===== src/rtl/sleep_unit_multi.sv =====
// Multi-core APB sleep controller: one RUN/SHUTDOWN/SLEEP FSM per core gating fetch and clock,
// with atomic CTRL set/clear, a per-core wake-up timer, and a wake-cause record.
module sleep_unit_multi #(
  parameter int APB_ADDR_WIDTH = 12,
  parameter int NB_CORES       = 4,
  parameter int TMR_WIDTH      = 16
) (
  input  logic                      HCLK,
  input  logic                      HRESET,
  input  logic [APB_ADDR_WIDTH-1:0] PADDR,
  input  logic [31:0]               PWDATA,
  input  logic                      PWRITE,
  input  logic                      PSEL,
  input  logic                      PENABLE,
  output logic [31:0]               PRDATA,
  output logic                      PREADY,
  output logic                      PSLVERR,
  input  logic [NB_CORES-1:0]       signal_i,
  input  logic [NB_CORES-1:0]       core_busy_i,
  output logic [NB_CORES-1:0]       fetch_en_o,
  output logic [NB_CORES-1:0]       clk_gate_core_o
);

  localparam logic [1:0] ST_RUN      = 2'd0;
  localparam logic [1:0] ST_SHUTDOWN = 2'd1;
  localparam logic [1:0] ST_SLEEP    = 2'd2;

  localparam logic [2:0] W_CTRL       = 3'd0;
  localparam logic [2:0] W_STATUS     = 3'd1;
  localparam logic [2:0] W_TIMEOUT    = 3'd2;
  localparam logic [2:0] W_CTRL_SET   = 3'd3;
  localparam logic [2:0] W_CTRL_CLR   = 3'd4;
  localparam logic [2:0] W_WAKE_CAUSE = 3'd5;

  logic [NB_CORES-1:0]  ctrl_reg, ctrl_next;
  logic [NB_CORES-1:0]  wake_cause_reg, wake_cause_next;
  logic [TMR_WIDTH-1:0] timeout_reg;

  logic [NB_CORES-1:0] in_sleep;
  logic [NB_CORES-1:0] tmr_exp;
  logic [NB_CORES-1:0] wake_evt;

  logic       access;
  logic [2:0] word;
  logic       high_addr;
  logic       unmapped;
  logic       bad;
  logic       wr_ok;
  logic [31:0] rdata;

  assign PREADY = 1'b1;
  assign access = PSEL & PENABLE;
  assign word   = PADDR[4:2];

  if (APB_ADDR_WIDTH > 5) begin : g_high
    assign high_addr = |PADDR[APB_ADDR_WIDTH-1:5];
  end else begin : g_nohigh
    assign high_addr = 1'b0;
  end

  // Offsets 0x18 and up are unmapped; STATUS is the only read-only mapped word.
  assign unmapped = high_addr | (word >= 3'd6);
  assign bad      = unmapped | (PWRITE & (word == W_STATUS));
  assign PSLVERR  = access & bad;
  assign wr_ok    = access & PWRITE & ~bad;

  // Byte-lane bits and write data above the register widths carry no meaning here.
  logic unused_bits;
  assign unused_bits = ^{PADDR[1:0], PWDATA};

  always_comb begin
    rdata = 32'd0;
    case (word)
      W_CTRL:       rdata[NB_CORES-1:0]  = ctrl_reg;
      W_STATUS:     rdata[NB_CORES-1:0]  = in_sleep;
      W_TIMEOUT:    rdata[TMR_WIDTH-1:0] = timeout_reg;
      W_WAKE_CAUSE: rdata[NB_CORES-1:0]  = wake_cause_reg;
      default:      rdata = 32'd0;
    endcase
  end

  assign PRDATA = (access && !unmapped) ? rdata : 32'd0;

  // Hardware clear of sleeping cores first, then the APB write so software wins.
  always_comb begin
    ctrl_next = ctrl_reg & ~in_sleep;
    if (wr_ok && word == W_CTRL) begin
      ctrl_next = PWDATA[NB_CORES-1:0];
    end else if (wr_ok && word == W_CTRL_SET) begin
      ctrl_next = ctrl_next | PWDATA[NB_CORES-1:0];
    end else if (wr_ok && word == W_CTRL_CLR) begin
      ctrl_next = ctrl_next & ~PWDATA[NB_CORES-1:0];
    end
  end

  // W1C first, hardware record last so a wake event beats a same-cycle clear.
  always_comb begin
    wake_cause_next = wake_cause_reg;
    if (wr_ok && word == W_WAKE_CAUSE) begin
      wake_cause_next = wake_cause_reg & ~PWDATA[NB_CORES-1:0];
    end
    wake_cause_next = (wake_cause_next & ~wake_evt) | (wake_evt & tmr_exp & ~signal_i);
  end

  always_ff @(posedge HCLK) begin
    if (HRESET) begin
      ctrl_reg       <= '0;
      wake_cause_reg <= '0;
      timeout_reg    <= '0;
    end else begin
      ctrl_reg       <= ctrl_next;
      wake_cause_reg <= wake_cause_next;
      if (wr_ok && word == W_TIMEOUT) begin
        timeout_reg <= PWDATA[TMR_WIDTH-1:0];
      end
    end
  end

  for (genvar gi = 0; gi < NB_CORES; gi++) begin : g_core
    logic [1:0]           state_reg, state_next;
    logic [TMR_WIDTH-1:0] cnt_reg;
    logic                 tmr_en_reg;
    logic                 en, sig, wake, enter_sleep;
    logic                 fetch_l, gate_l;

    assign en           = ctrl_reg[gi];
    assign sig          = signal_i[gi];
    assign in_sleep[gi] = (state_reg == ST_SLEEP);
    assign tmr_exp[gi]  = in_sleep[gi] & tmr_en_reg & (cnt_reg == '0);
    assign wake         = sig | tmr_exp[gi];
    assign wake_evt[gi] = in_sleep[gi] & wake;
    assign enter_sleep  = (state_reg == ST_SHUTDOWN) & ~sig & ~core_busy_i[gi];

    always_comb begin
      state_next = state_reg;
      case (state_reg)
        ST_RUN:      if (en && !sig) state_next = ST_SHUTDOWN;
        ST_SHUTDOWN: begin
          if (sig)               state_next = ST_RUN;
          else if (!core_busy_i[gi]) state_next = ST_SLEEP;
        end
        ST_SLEEP:    if (wake) state_next = ST_RUN;
        default:     state_next = ST_RUN;
      endcase
    end

    always_comb begin
      fetch_l = 1'b1;
      gate_l  = 1'b1;
      case (state_reg)
        ST_RUN:      fetch_l = ~(en & ~sig);
        ST_SHUTDOWN: fetch_l = 1'b0;
        ST_SLEEP:    gate_l  = wake;
        default: begin
          fetch_l = 1'b1;
          gate_l  = 1'b1;
        end
      endcase
    end

    assign fetch_en_o[gi]      = fetch_l;
    assign clk_gate_core_o[gi] = gate_l;

    // TIMEOUT is latched at sleep entry; a sleeping core ignores later writes.
    always_ff @(posedge HCLK) begin
      if (HRESET) begin
        state_reg  <= ST_RUN;
        cnt_reg    <= '0;
        tmr_en_reg <= 1'b0;
      end else begin
        state_reg <= state_next;
        if (enter_sleep) begin
          cnt_reg    <= timeout_reg - TMR_WIDTH'(1);
          tmr_en_reg <= (timeout_reg != '0);
        end else if (in_sleep[gi] && cnt_reg != '0) begin
          cnt_reg <= cnt_reg - TMR_WIDTH'(1);
        end
      end
    end
  end

endmodule


===== config.mk =====
export PLATFORM = ihp-sg13g2
export DESIGN_NAME = sleep_unit_multi
export DESIGN_NICKNAME = d
export VERILOG_FILES = /design/src/rtl/sleep_unit_multi.sv
export SDC_FILE = /design/constraint.sdc
export NUM_CORES = 1
export LEC_CHECK = 0
export BUFFER_PORTS_ARGS = -buffer_cell sg13g2_buf_2
export CORE_AREA = 18 18 203 206
export DETAILED_ROUTE_END_ITERATION = 8
export DIE_AREA = 0 0 221 224
export GPL_TIMING_DRIVEN = 1
export PLACE_DENSITY_LB_ADDON = 0.15
export SLEW_MARGIN = 20
export SYNTH_ARGS = -nofsm -noshare
export SYNTH_HDL_FRONTEND = slang
export SYNTH_SLANG_ARGS = --single-unit
export TNS_END_PERCENT = 1

===== constraint.sdc =====
create_clock -name HCLK -period 2.65 [get_ports HCLK]
set_clock_uncertainty 0.15 [all_clocks]
set_input_delay 0.6625 -clock HCLK [delete_from_list [all_inputs] [get_ports HCLK]]
set_output_delay 0.6625 -clock HCLK [all_outputs]
set_load 0.01 [all_outputs]

==> metrics.yaml, run 1 <==
synth_common_cells: "dfrbpq_1 (100), a21oi_1 (71), nand2_1 (71)"
synth_most_common_cell: "dfrbpq_1"
wl_um: 27380
clock_latency_ns: 0.30
drv_fanout: 1
fin_nets: 1026
ys_warn_count: 1
grt_overflow: 0
tritoncts: "built"
die_w_um: 221
viasPerCell: 6.140
post-cts-setup-buffer-count: 0
rsz0062_at_grt: "false"
maxSlewHeadroom_pct: 74.51
nWellTaps: 0
crit_buf_inv: 3
drc: 0
vias: 6011
crit_path_end_kind: "output port"
gp_congestion: 0.5170
cts.clk_slew.worst_paths_ns: 0.03
drtIter0Drc: 288
fin_ws_ns: 0.1800
cts_resized: 0
n_antenna_cell: 0
cp_top_family: "simple AND/OR/NAND/NOR gates"
whs_path_depth: 2
worst_hold_slack_ns: 0.1570
timing.fmax_mhz: 404.9
cp-start-kind: "primary input"
track_usage_pct: 7.389
power.density_nw_per_um2: 258.3
clk_path_buf_depth: 2
post-place-ws_ns: 0.1715
cp-startpoint: "PADDR[8]"
postCtsHoldBufs: 0
drive_gt1_share_pct: 9.704
crit_slowest_cell: "or4_1"
r2r_cells: 6
cap_violations: 0
min_from: "wake_cause_reg[1]"
finalCritPeriodShare_pct: 93.21
crit_type: "in -> out"
synthFlopType: "dfrbpq_1"
outcome: "finished with violations"
fin_tns_setup_ns: 0
highest_layer: "Metal5"
die_h_um: 224
hold_class: "reg -> reg"
initial_core_util_pct: 34.64
hold_viol_final: 0
nFillCells: 2188
synth_top_area_share_pct: 41.43
wire_per_inst_um: 27.97
route.metal4.wl_um: 775
violations: "max-fanout violations"
areaGrowthSynthToFinish_pct: 15.80
ys_ff_latch: 100
grt_pass1_vias: 5986
seq_area_frac_synth_pct: 41.43
arrival_ns: 1.66
grt_max_degree: 17
largest_register_ffs: 64
crit_required_ns: 1.84
drtPass1Iterations: 5
seqCellArea_um2: 4899
io_pins: 99
slowest_delay_ns: 0.23
worstMarginPinSlew_ns: 0.6392
worst-path-stages: 7
r2r-start: "timeout_reg[0]"
wl_metal3_um: 12680
cts.sinks: 100
cts-root-buf: "buf_8"
core_um2: 34140
fin_util_pct: 40.11
synth.largest_area_cell: "dfrbpq_1"
htree_levels: 4
grt_pass1_wl_um: 41260
cts_buffers: 17
setup_viol_count_final: 0
syn_area_um2: 11830
power_mw: 3.537
crit_path_cell_trace: "buf_2 > or4_1 > nor4_2 > and2_1 > buf_1 > and2_1 > buf_2"
synthCells: 807
io_buffer_count: 63
multi_input_area_um2: 6017
antenna_found_initial: 0
vdd_drop_max_v: 0.002530
antenna_left: 0
synth.distinct_cells: 37
slew_viol_final: 0
avgSynthCellArea_um2: 14.65
rows: 49
design.die.area_um2: 49500
drt-metal2-wl_um: 13870
finalCriticalPeriod_ns: 2.470
place_hpwl_um: 20660
crit_fanout: 8
synthTopCellsByArea: "dfrbpq_1 (41%), a21oi_1 (5.4%), nand2_1 (4.4%)"
p_leak_nw: 1328
layout by cell type, fill, tap and decap left out, types with 13 or more instances in the layout:
cell type / n
nand2b_1: 15
nand3_1: 30
tiehi: 101
nand4_1: 23
a22oi_1: 15
or4_1: 16
nor3_1: 40
dfrbpq_1: 100
a221oi_1: 27
a21oi_1: 71
xnor2_1: 15
xor2_1: 19
inv_1: 39
buf_2: 66
tielo: 16
buf_1: 49
a21o_1: 26
and2_1: 41
nor2_1: 50
buf_16: 16
o21ai_1: 41
nand2_1: 71
nor4_1: 21
or2_1: 13
layer usage:
layer,up-vias,track usage (%)
Metal5,-,0
Metal2,2754,17.20
Metal3,117,12.65
Metal4,5,0.1044
Metal1,3135,-
worst reg2reg max path: stages (launching register included):
cell      delay, ns
dfrbpq_1       0.24
or4_1          0.26
buf_1          0.16
or3_1          0.19
nor3_1         0.47
nor2_1         0.13
a221oi_1       0.15
through the flow:
step,std cells,area [um^2]
floorplan,922,12660
CTS,979,13700
global route,979,13700
global placement,950,12880
finish,979,13700
detailed placement,950,12880
layout make-up:
class,count,area share (%)
timing repair buffer,116,7.075
inverter,27,1.073
clock inverter,12,0.4769
tie,117,6.200
multi-input combinational,590,43.93
clock buffer,17,5.472
sequential,100,35.77
cells by family (layout without fill, tap and decap cells):
kind of cell           count (synthesis)  count (layout)  synth area share [%]
XOR/XNOR                              34              34                 4.173
buffers and inverters                115             172                 7.579
AO/OA/AOI/OAI                        181             181                 16.20
AND/OR/NAND/NOR                      368             368                 29.43
flip-flops                           100             100                 41.43
multiplexers                           7               7                 1.074
other                                  2             117                0.1227
power breakdown:
part / switching [mW] / internal, mW
combinational: 0.0663 / 0.0296
clock: 0.480 / 0.918
sequential: 0.0000431 / 2.04
path summary, 6_finish.rpt:
path                                               to  slack (ns)
worst max-delay path                        PRDATA[7]        0.18
worst min-delay path                wake_cause_reg[1]        0.16
worst max register to register  g_core[2].cnt_reg[12]        0.75
worst min register to register      wake_cause_reg[1]        0.16
Note: power is estimated with default switching activity, not from simulation.
==> run 2, diff against run 1 <==
--- a/config.mk
+++ b/config.mk
@@ -11,6 +11,7 @@
 export DIE_AREA = 0 0 221 224
 export GPL_TIMING_DRIVEN = 1
 export PLACE_DENSITY_LB_ADDON = 0.15
+export RECOVER_POWER = 25
 export SLEW_MARGIN = 20
 export SYNTH_ARGS = -nofsm -noshare
 export SYNTH_HDL_FRONTEND = slang
==> run 2 against run 1 <==
- the run still ends with max-fanout violations unresolved
- sequential cell count unchanged
- clock power barely moved
- via count is essentially flat
- worst setup slack got worse by 0.0032 ns
- non-clock buffer count unchanged
- critical endpoint unchanged
- largest power group unchanged
==> metrics.yaml, run 2 (synthesized netlist as in run 1, its figures left out) <==
outcome: "finished with violations"
violations: "max-fanout violations"
finalCritPeriodShare_pct: 93.33  # +0.12 points
clk_path_buf_depth: 2  # unchanged
rsz0062_at_grt: "false"
nFillCells: 2193  # +0.23%
largest_register_ffs: 64  # unchanged
core_um2: 34140  # unchanged
crit_path_end_kind: "output port"
most-common-layout-cells: "tiehi (101), dfrbpq_1 (100), nand2_1 (71), a21oi_1 (71), buf_2 (62)"
min_from: "wake_cause_reg[1]"
cts-root-buf: "buf_8"
vias: 6008  # -0.050%
crit_path_cell_trace: "buf_2 > or4_1 > nor4_2 > and2_1 > buf_1 > and2_1 > buf_2"
io_pins: 99  # unchanged
cts.sinks: 100  # unchanged
mostFrequentLayoutCell: "tiehi"
grt_pass1_vias: 5986  # unchanged
finalCriticalPeriod_ns: 2.473  # +0.003221 ns
fin_nets: 1026  # unchanged
n_antenna_cell: 0  # unchanged
cts_buffers: 17  # unchanged
grt_pass1_wl_um: 41260  # unchanged
crit_type: "in -> out"
wire_per_inst_um: 28.00  # +0.11%
timing.fmax_mhz: 404.3  # -0.13%
die_w_um: 221  # unchanged
fin_tns_setup_ns: 0  # unchanged
cts.clk_slew.worst_paths_ns: 0.03  # about the same
track_usage_pct: 7.389  # unchanged
p_leak_nw: 1328  # about the same
drtIter0Drc: 285  # -1.0%
worstMarginPinSlew_ns: 0.6229  # -0.01626 ns
slew_viol_final: 0  # unchanged
place_hpwl_um: 20660  # unchanged
slowest_delay_ns: 0.23  # about the same
drv_fanout: 1  # unchanged
drtPass1Iterations: 5  # unchanged
viasPerCell: 6.137  # about the same
whs_path_depth: 2  # unchanged
crit_buf_inv: 3  # unchanged
cap_violations: 0  # unchanged
drc: 0  # unchanged
cts_resized: 0  # unchanged
worstReg2RegEnd: "g_core[2].cnt_reg[14]"
rows: 49  # unchanged
die_h_um: 224  # unchanged
r2r_cells: 6  # unchanged
vdd_drop_max_v: 0.002576  # +1.9%
hold_viol_final: 0  # unchanged
nWellTaps: 0  # unchanged
post-place-ws_ns: 0.1715  # unchanged
crit_required_ns: 1.84  # about the same
areaGrowthSynthToFinish_pct: 15.56
drive_gt1_share_pct: 8.989  # -0.72 points
arrival_ns: 1.66  # about the same
gp_congestion: 0.5170  # unchanged
hold_class: "reg -> reg"
antenna_left: 0  # unchanged
power.density_nw_per_um2: 259.0  # +0.28%
design.die.area_um2: 49500  # unchanged
initial_core_util_pct: 34.64  # unchanged
fin_ws_ns: 0.1768  # -0.003221 ns
r2r-start: "timeout_reg[4]"
setup_viol_count_final: 0  # unchanged
io_buffer_count: 63  # unchanged
tritoncts: "built"
maxSlewHeadroom_pct: 75.16  # +0.65 points
cp-start-kind: "primary input"
clock_latency_ns: 0.30  # about the same
crit_fanout: 8  # unchanged
hold_end: "wake_cause_reg[1]"
cp_top_family: "simple AND/OR/NAND/NOR gates"
postCtsHoldBufs: 0  # unchanged
grt_overflow: 0  # unchanged
wl_um: 27410  # +0.11%
htree_levels: 4  # unchanged
reg2reg_setup_slack_ns: 0.77  # +0.02 ns
post-cts-setup-buffer-count: 0  # unchanged
antenna_found_initial: 0  # unchanged
crit_slowest_cell: "or4_1"
grt_max_degree: 17  # unchanged
## run 2: cell count changes in the layout (fill, tap and decap cells not counted)
| cell | change |
|---|---|
| buf_2 | -4 |
| nor3_2 | -3 |
| nor3_1 | +3 |
| buf_1 | +4 |
## run 2: how the worst max path moves through the flow
| stage | cells past startpoint | to | slack [ns] | startpoint |
|---|---|---|---|---|
| after floorplan | 6 | PRDATA[10] | 0.29 | PADDR[8] |
| after global placement | 7 | PRDATA[11] | 0.18 | PADDR[8] |
| after detailed placement | 7 | PRDATA[12] | 0.17 | PADDR[8] |
| final | 7 | PRDATA[7] | 0.18 | PADDR[8] |
| after CTS | 7 | PRDATA[12] | 0.17 | PADDR[8] |
| after global routing | 7 | PRDATA[8] | 0.1 | PADDR[8] |
## run 2: per-stage QoR
stage	power, mW	hold WS (ns)	util, %	area, um^2	std cells
3_3_place_gp	2.154	0.1426	37.73	12880	950
3_5_place_dp	2.154	0.1486	37.73	12880	950
5_1_grt	3.633	0.1794	40.03	13670	979
6_report	3.539	0.1572	40.03	13670	979
2_1_floorplan	2.121	0.1206	-	12660	922
4_1_cts	3.563	0.1570	40.11	13700	979
## run 2: layer usage
metal	routed length, um	global-route usage, %	vias to the layer above
Metal5	21	0	-
Metal4	761	0.1044	4
Metal2	13880	17.20	2766
Metal3	12750	12.65	104
Metal1	-	-	3134
## run 2: final cells by class
class | count | area, um^2 | area share [%]
multi-input cells | 590 | 5995 | 43.87
flip-flops and latches | 100 | 4899 | 35.85
repair buffers | 116 | 961.6 | 7.037
tie cells | 117 | 849.1 | 6.213
clock buffers | 17 | 749.3 | 5.483
inverters | 27 | 147.0 | 1.075
clock inverters | 12 | 65.32 | 0.4780
## run 2: worst reg2reg max path, stage by stage, from the launching register on
cell,delay [ns]
dfrbpq_1,0.25
or4_1,0.28
nor3_1,0.27
buf_1,0.24
and3_1,0.27
nor2_2,0.13
a221oi_1,0.15
## run 2: power breakdown
group	internal [mW]	switching, mW
clock network	0.918	0.482
registers	2.04	0.0000429
logic	0.0291	0.0664
total	2.99	0.549
==> run 3, diff against run 2 <==
--- a/config.mk
+++ b/config.mk
@@ -6,6 +6,8 @@
 export NUM_CORES = 1
 export LEC_CHECK = 0
 export BUFFER_PORTS_ARGS = -buffer_cell sg13g2_buf_2
+export CELL_PAD_IN_SITES_DETAIL_PLACEMENT = 2
+export CELL_PAD_IN_SITES_GLOBAL_PLACEMENT = 2
 export CORE_AREA = 18 18 203 206
 export DETAILED_ROUTE_END_ITERATION = 8
 export DIE_AREA = 0 0 221 224
==> run 3 against run 2 <==
- the run still ends with max-fanout violations unresolved
- final cell count up 0.10%
- sequential share of layout area about the same
- sequential cell count unchanged
- routed wire length up 16%
- combinational power up 4.2%
- fmax down 1.0%
- non-clock buffer count up 1
- clock power about the same
==> metrics.yaml, run 3 (synthesized netlist as in run 1, its figures left out) <==
outcome: "finished with violations"
violations: "max-fanout violations"
mostFrequentLayoutCell: "tiehi"
stdcell_count: 980  # +0.10%
worstMarginPinSlew_ns: 0.7062  # +0.08323 ns
grt_pass1_wl_um: 48900  # +19%
core_um2: 34140  # unchanged
tritoncts: "built"
clock_latency_ns: 0.30  # about the same
comb_power_share_pct: 2.8  # about the same
p_sw_uw: 558.9  # +1.9%
reg2reg_setup_slack_ns: 0.43  # -0.34 ns
fin_util_pct: 40.04  # about the same
antenna_found_initial: 0  # unchanged
whs_path_depth: 2  # unchanged
gp_congestion: 0.5304  # +2.6%
finalCriticalPeriod_ns: 2.499  # +0.02592 ns
viasPerCell: 6.281  # +2.3%
clk_path_buf_depth: 2  # unchanged
wl_um: 31920  # +16%
htree_levels: 4  # unchanged
p_leak_nw: 1300  # -2.1%
io_pins: 99  # unchanged
cts_buffers: 17  # unchanged
rsz0062_at_grt: "false"
wire_per_inst_um: 32.57  # +16%
fin_tns_setup_ns: 0  # unchanged
drtIter0Drc: 373  # +31%
cts_resized: 0  # unchanged
grt_pass1_vias: 6696  # +12%
grt_overflow: 0  # unchanged
antenna_left: 0  # unchanged
post-cts-setup-buffer-count: 0  # unchanged
hold_viol_final: 0  # unchanged
cp-start-kind: "primary input"
initial_core_util_pct: 34.64  # unchanged
drc: 0  # unchanged
nFillCells: 2386  # +8.8%
placedCellCount: 951  # +0.11%
pwr-share-seq_pct: 57.5  # -0.2 points
fin_nets: 1027  # +0.097%
timing.fmax_mhz: 400.1  # -1.0%
crit_type: "in -> out"
track_usage_pct: 8.701  # +1.3 points
worst_hold_slack_ns: 0.1547  # -0.002483 ns
crit_path_end_kind: "output port"
drtPass1Iterations: 5  # unchanged
die_h_um: 224  # unchanged
design.die.area_um2: 49500  # unchanged
p_clk_share_pct: 39.7  # about the same
areaGrowthSynthToFinish_pct: 15.57  # about the same
crit_required_ns: 1.84  # about the same
cts.clk_slew.worst_paths_ns: 0.03  # about the same
arrival_ns: 1.69  # +0.03 ns
intPower_mw: 2.989  # about the same
cts.sinks: 100  # unchanged
postCtsHoldBufs: 0  # unchanged
io_buffer_count: 63  # unchanged
nWellTaps: 0  # unchanged
drv_fanout: 1  # unchanged
die_w_um: 221  # unchanged
power.density_nw_per_um2: 259.7  # +0.27%
cts-root-buf: "buf_8"
n_antenna_cell: 0  # unchanged
grt_max_degree: 17  # unchanged
largest_register_ffs: 64  # unchanged
dpl_cell_area_um2: 12880  # about the same
p_sw_share_pct: 15.75  # +0.25 points
r2r_cells: 5  # -1
setup_viol_count_final: 0  # unchanged
hold_class: "reg -> reg"
place_hpwl_um: 24760  # +20%
slew_viol_final: 0  # unchanged
crit_fanout: 8  # unchanged
maxSlewHeadroom_pct: 71.84  # -3.3 points
drive_gt1_share_pct: 8.980  # -0.0092 points
cap_violations: 0  # unchanged
most-common-layout-cells: "tiehi (101), dfrbpq_1 (100), nand2_1 (71), a21oi_1 (71), buf_2 (63)"
fin_area_um2: 13670  # about the same
vdd_drop_max_v: 0.004583  # +78%
finalCritPeriodShare_pct: 94.31  # +0.98 points
rows: 49  # unchanged
vias: 6155  # +2.4%
[run 3: changes by cell type in the layout (fill, tap and decap cells not counted)]
cell and change:
buf_1 +1, buf_4 -1, buf_2 +1
[run 3: cell type report]
| class | count | area [um^2] | area share, % |
|---|---|---|---|
| tie | 117 | 849.1 | 6.213 |
| clock buffer | 17 | 749.3 | 5.483 |
| inverter | 27 | 147.0 | 1.075 |
| clock inverter | 12 | 65.32 | 0.4779 |
| sequential | 100 | 4899 | 35.84 |
| timing repair buffer | 117 | 963.4 | 7.049 |
| multi-input combinational | 590 | 5995 | 43.86 |
[run 3: path summary, 6_finish.rpt]
kind	from	end
worst max-delay path	PADDR[8]	PRDATA[14]
worst min-delay path	wake_cause_reg[1]	wake_cause_reg[1]
worst max register to register	timeout_reg[4]	g_core[2].cnt_reg[11]
worst min register to register	wake_cause_reg[1]	wake_cause_reg[1]
[run 3: metrics by stage]
stage | power [mW] | setup slack [ns]
floorplan | 2.121 | 0.2876
global placement | 2.154 | 0.1640
detailed placement | 2.157 | 0.09152
CTS | 3.579 | 0.08645
global route | 3.655 | 0.04962
finish | 3.549 | 0.1508
[run 3: worst max-delay path, cell delays in order]
cell and delay [ns]:
buf_2 0.06, or4_1 0.24, nor4_2 0.19, and2_1 0.19, buf_2 0.14, and2_1 0.11
buf_2 0.09
[run 3: layer usage]
layer	up-vias	wire length, um	global-route usage (%)
Metal1	3144	-	-
Metal2	2887	17060	22.05
Metal3	124	13660	13.33
Metal4	0	1205	0.2784
Metal5	-	0	0
[run 3: power groups by stage]
stage / Clock (mW) / Combinational, mW / Sequential (mW)
floorplan: 0 / 0.0593 / 2.06
finish: 1.41 / 0.0996 / 2.04
CTS: 1.44 / 0.0953 / 2.04
global route: 1.50 / 0.113 / 2.04
detailed placement: 0 / 0.0951 / 2.06
global placement: 0 / 0.0922 / 2.06
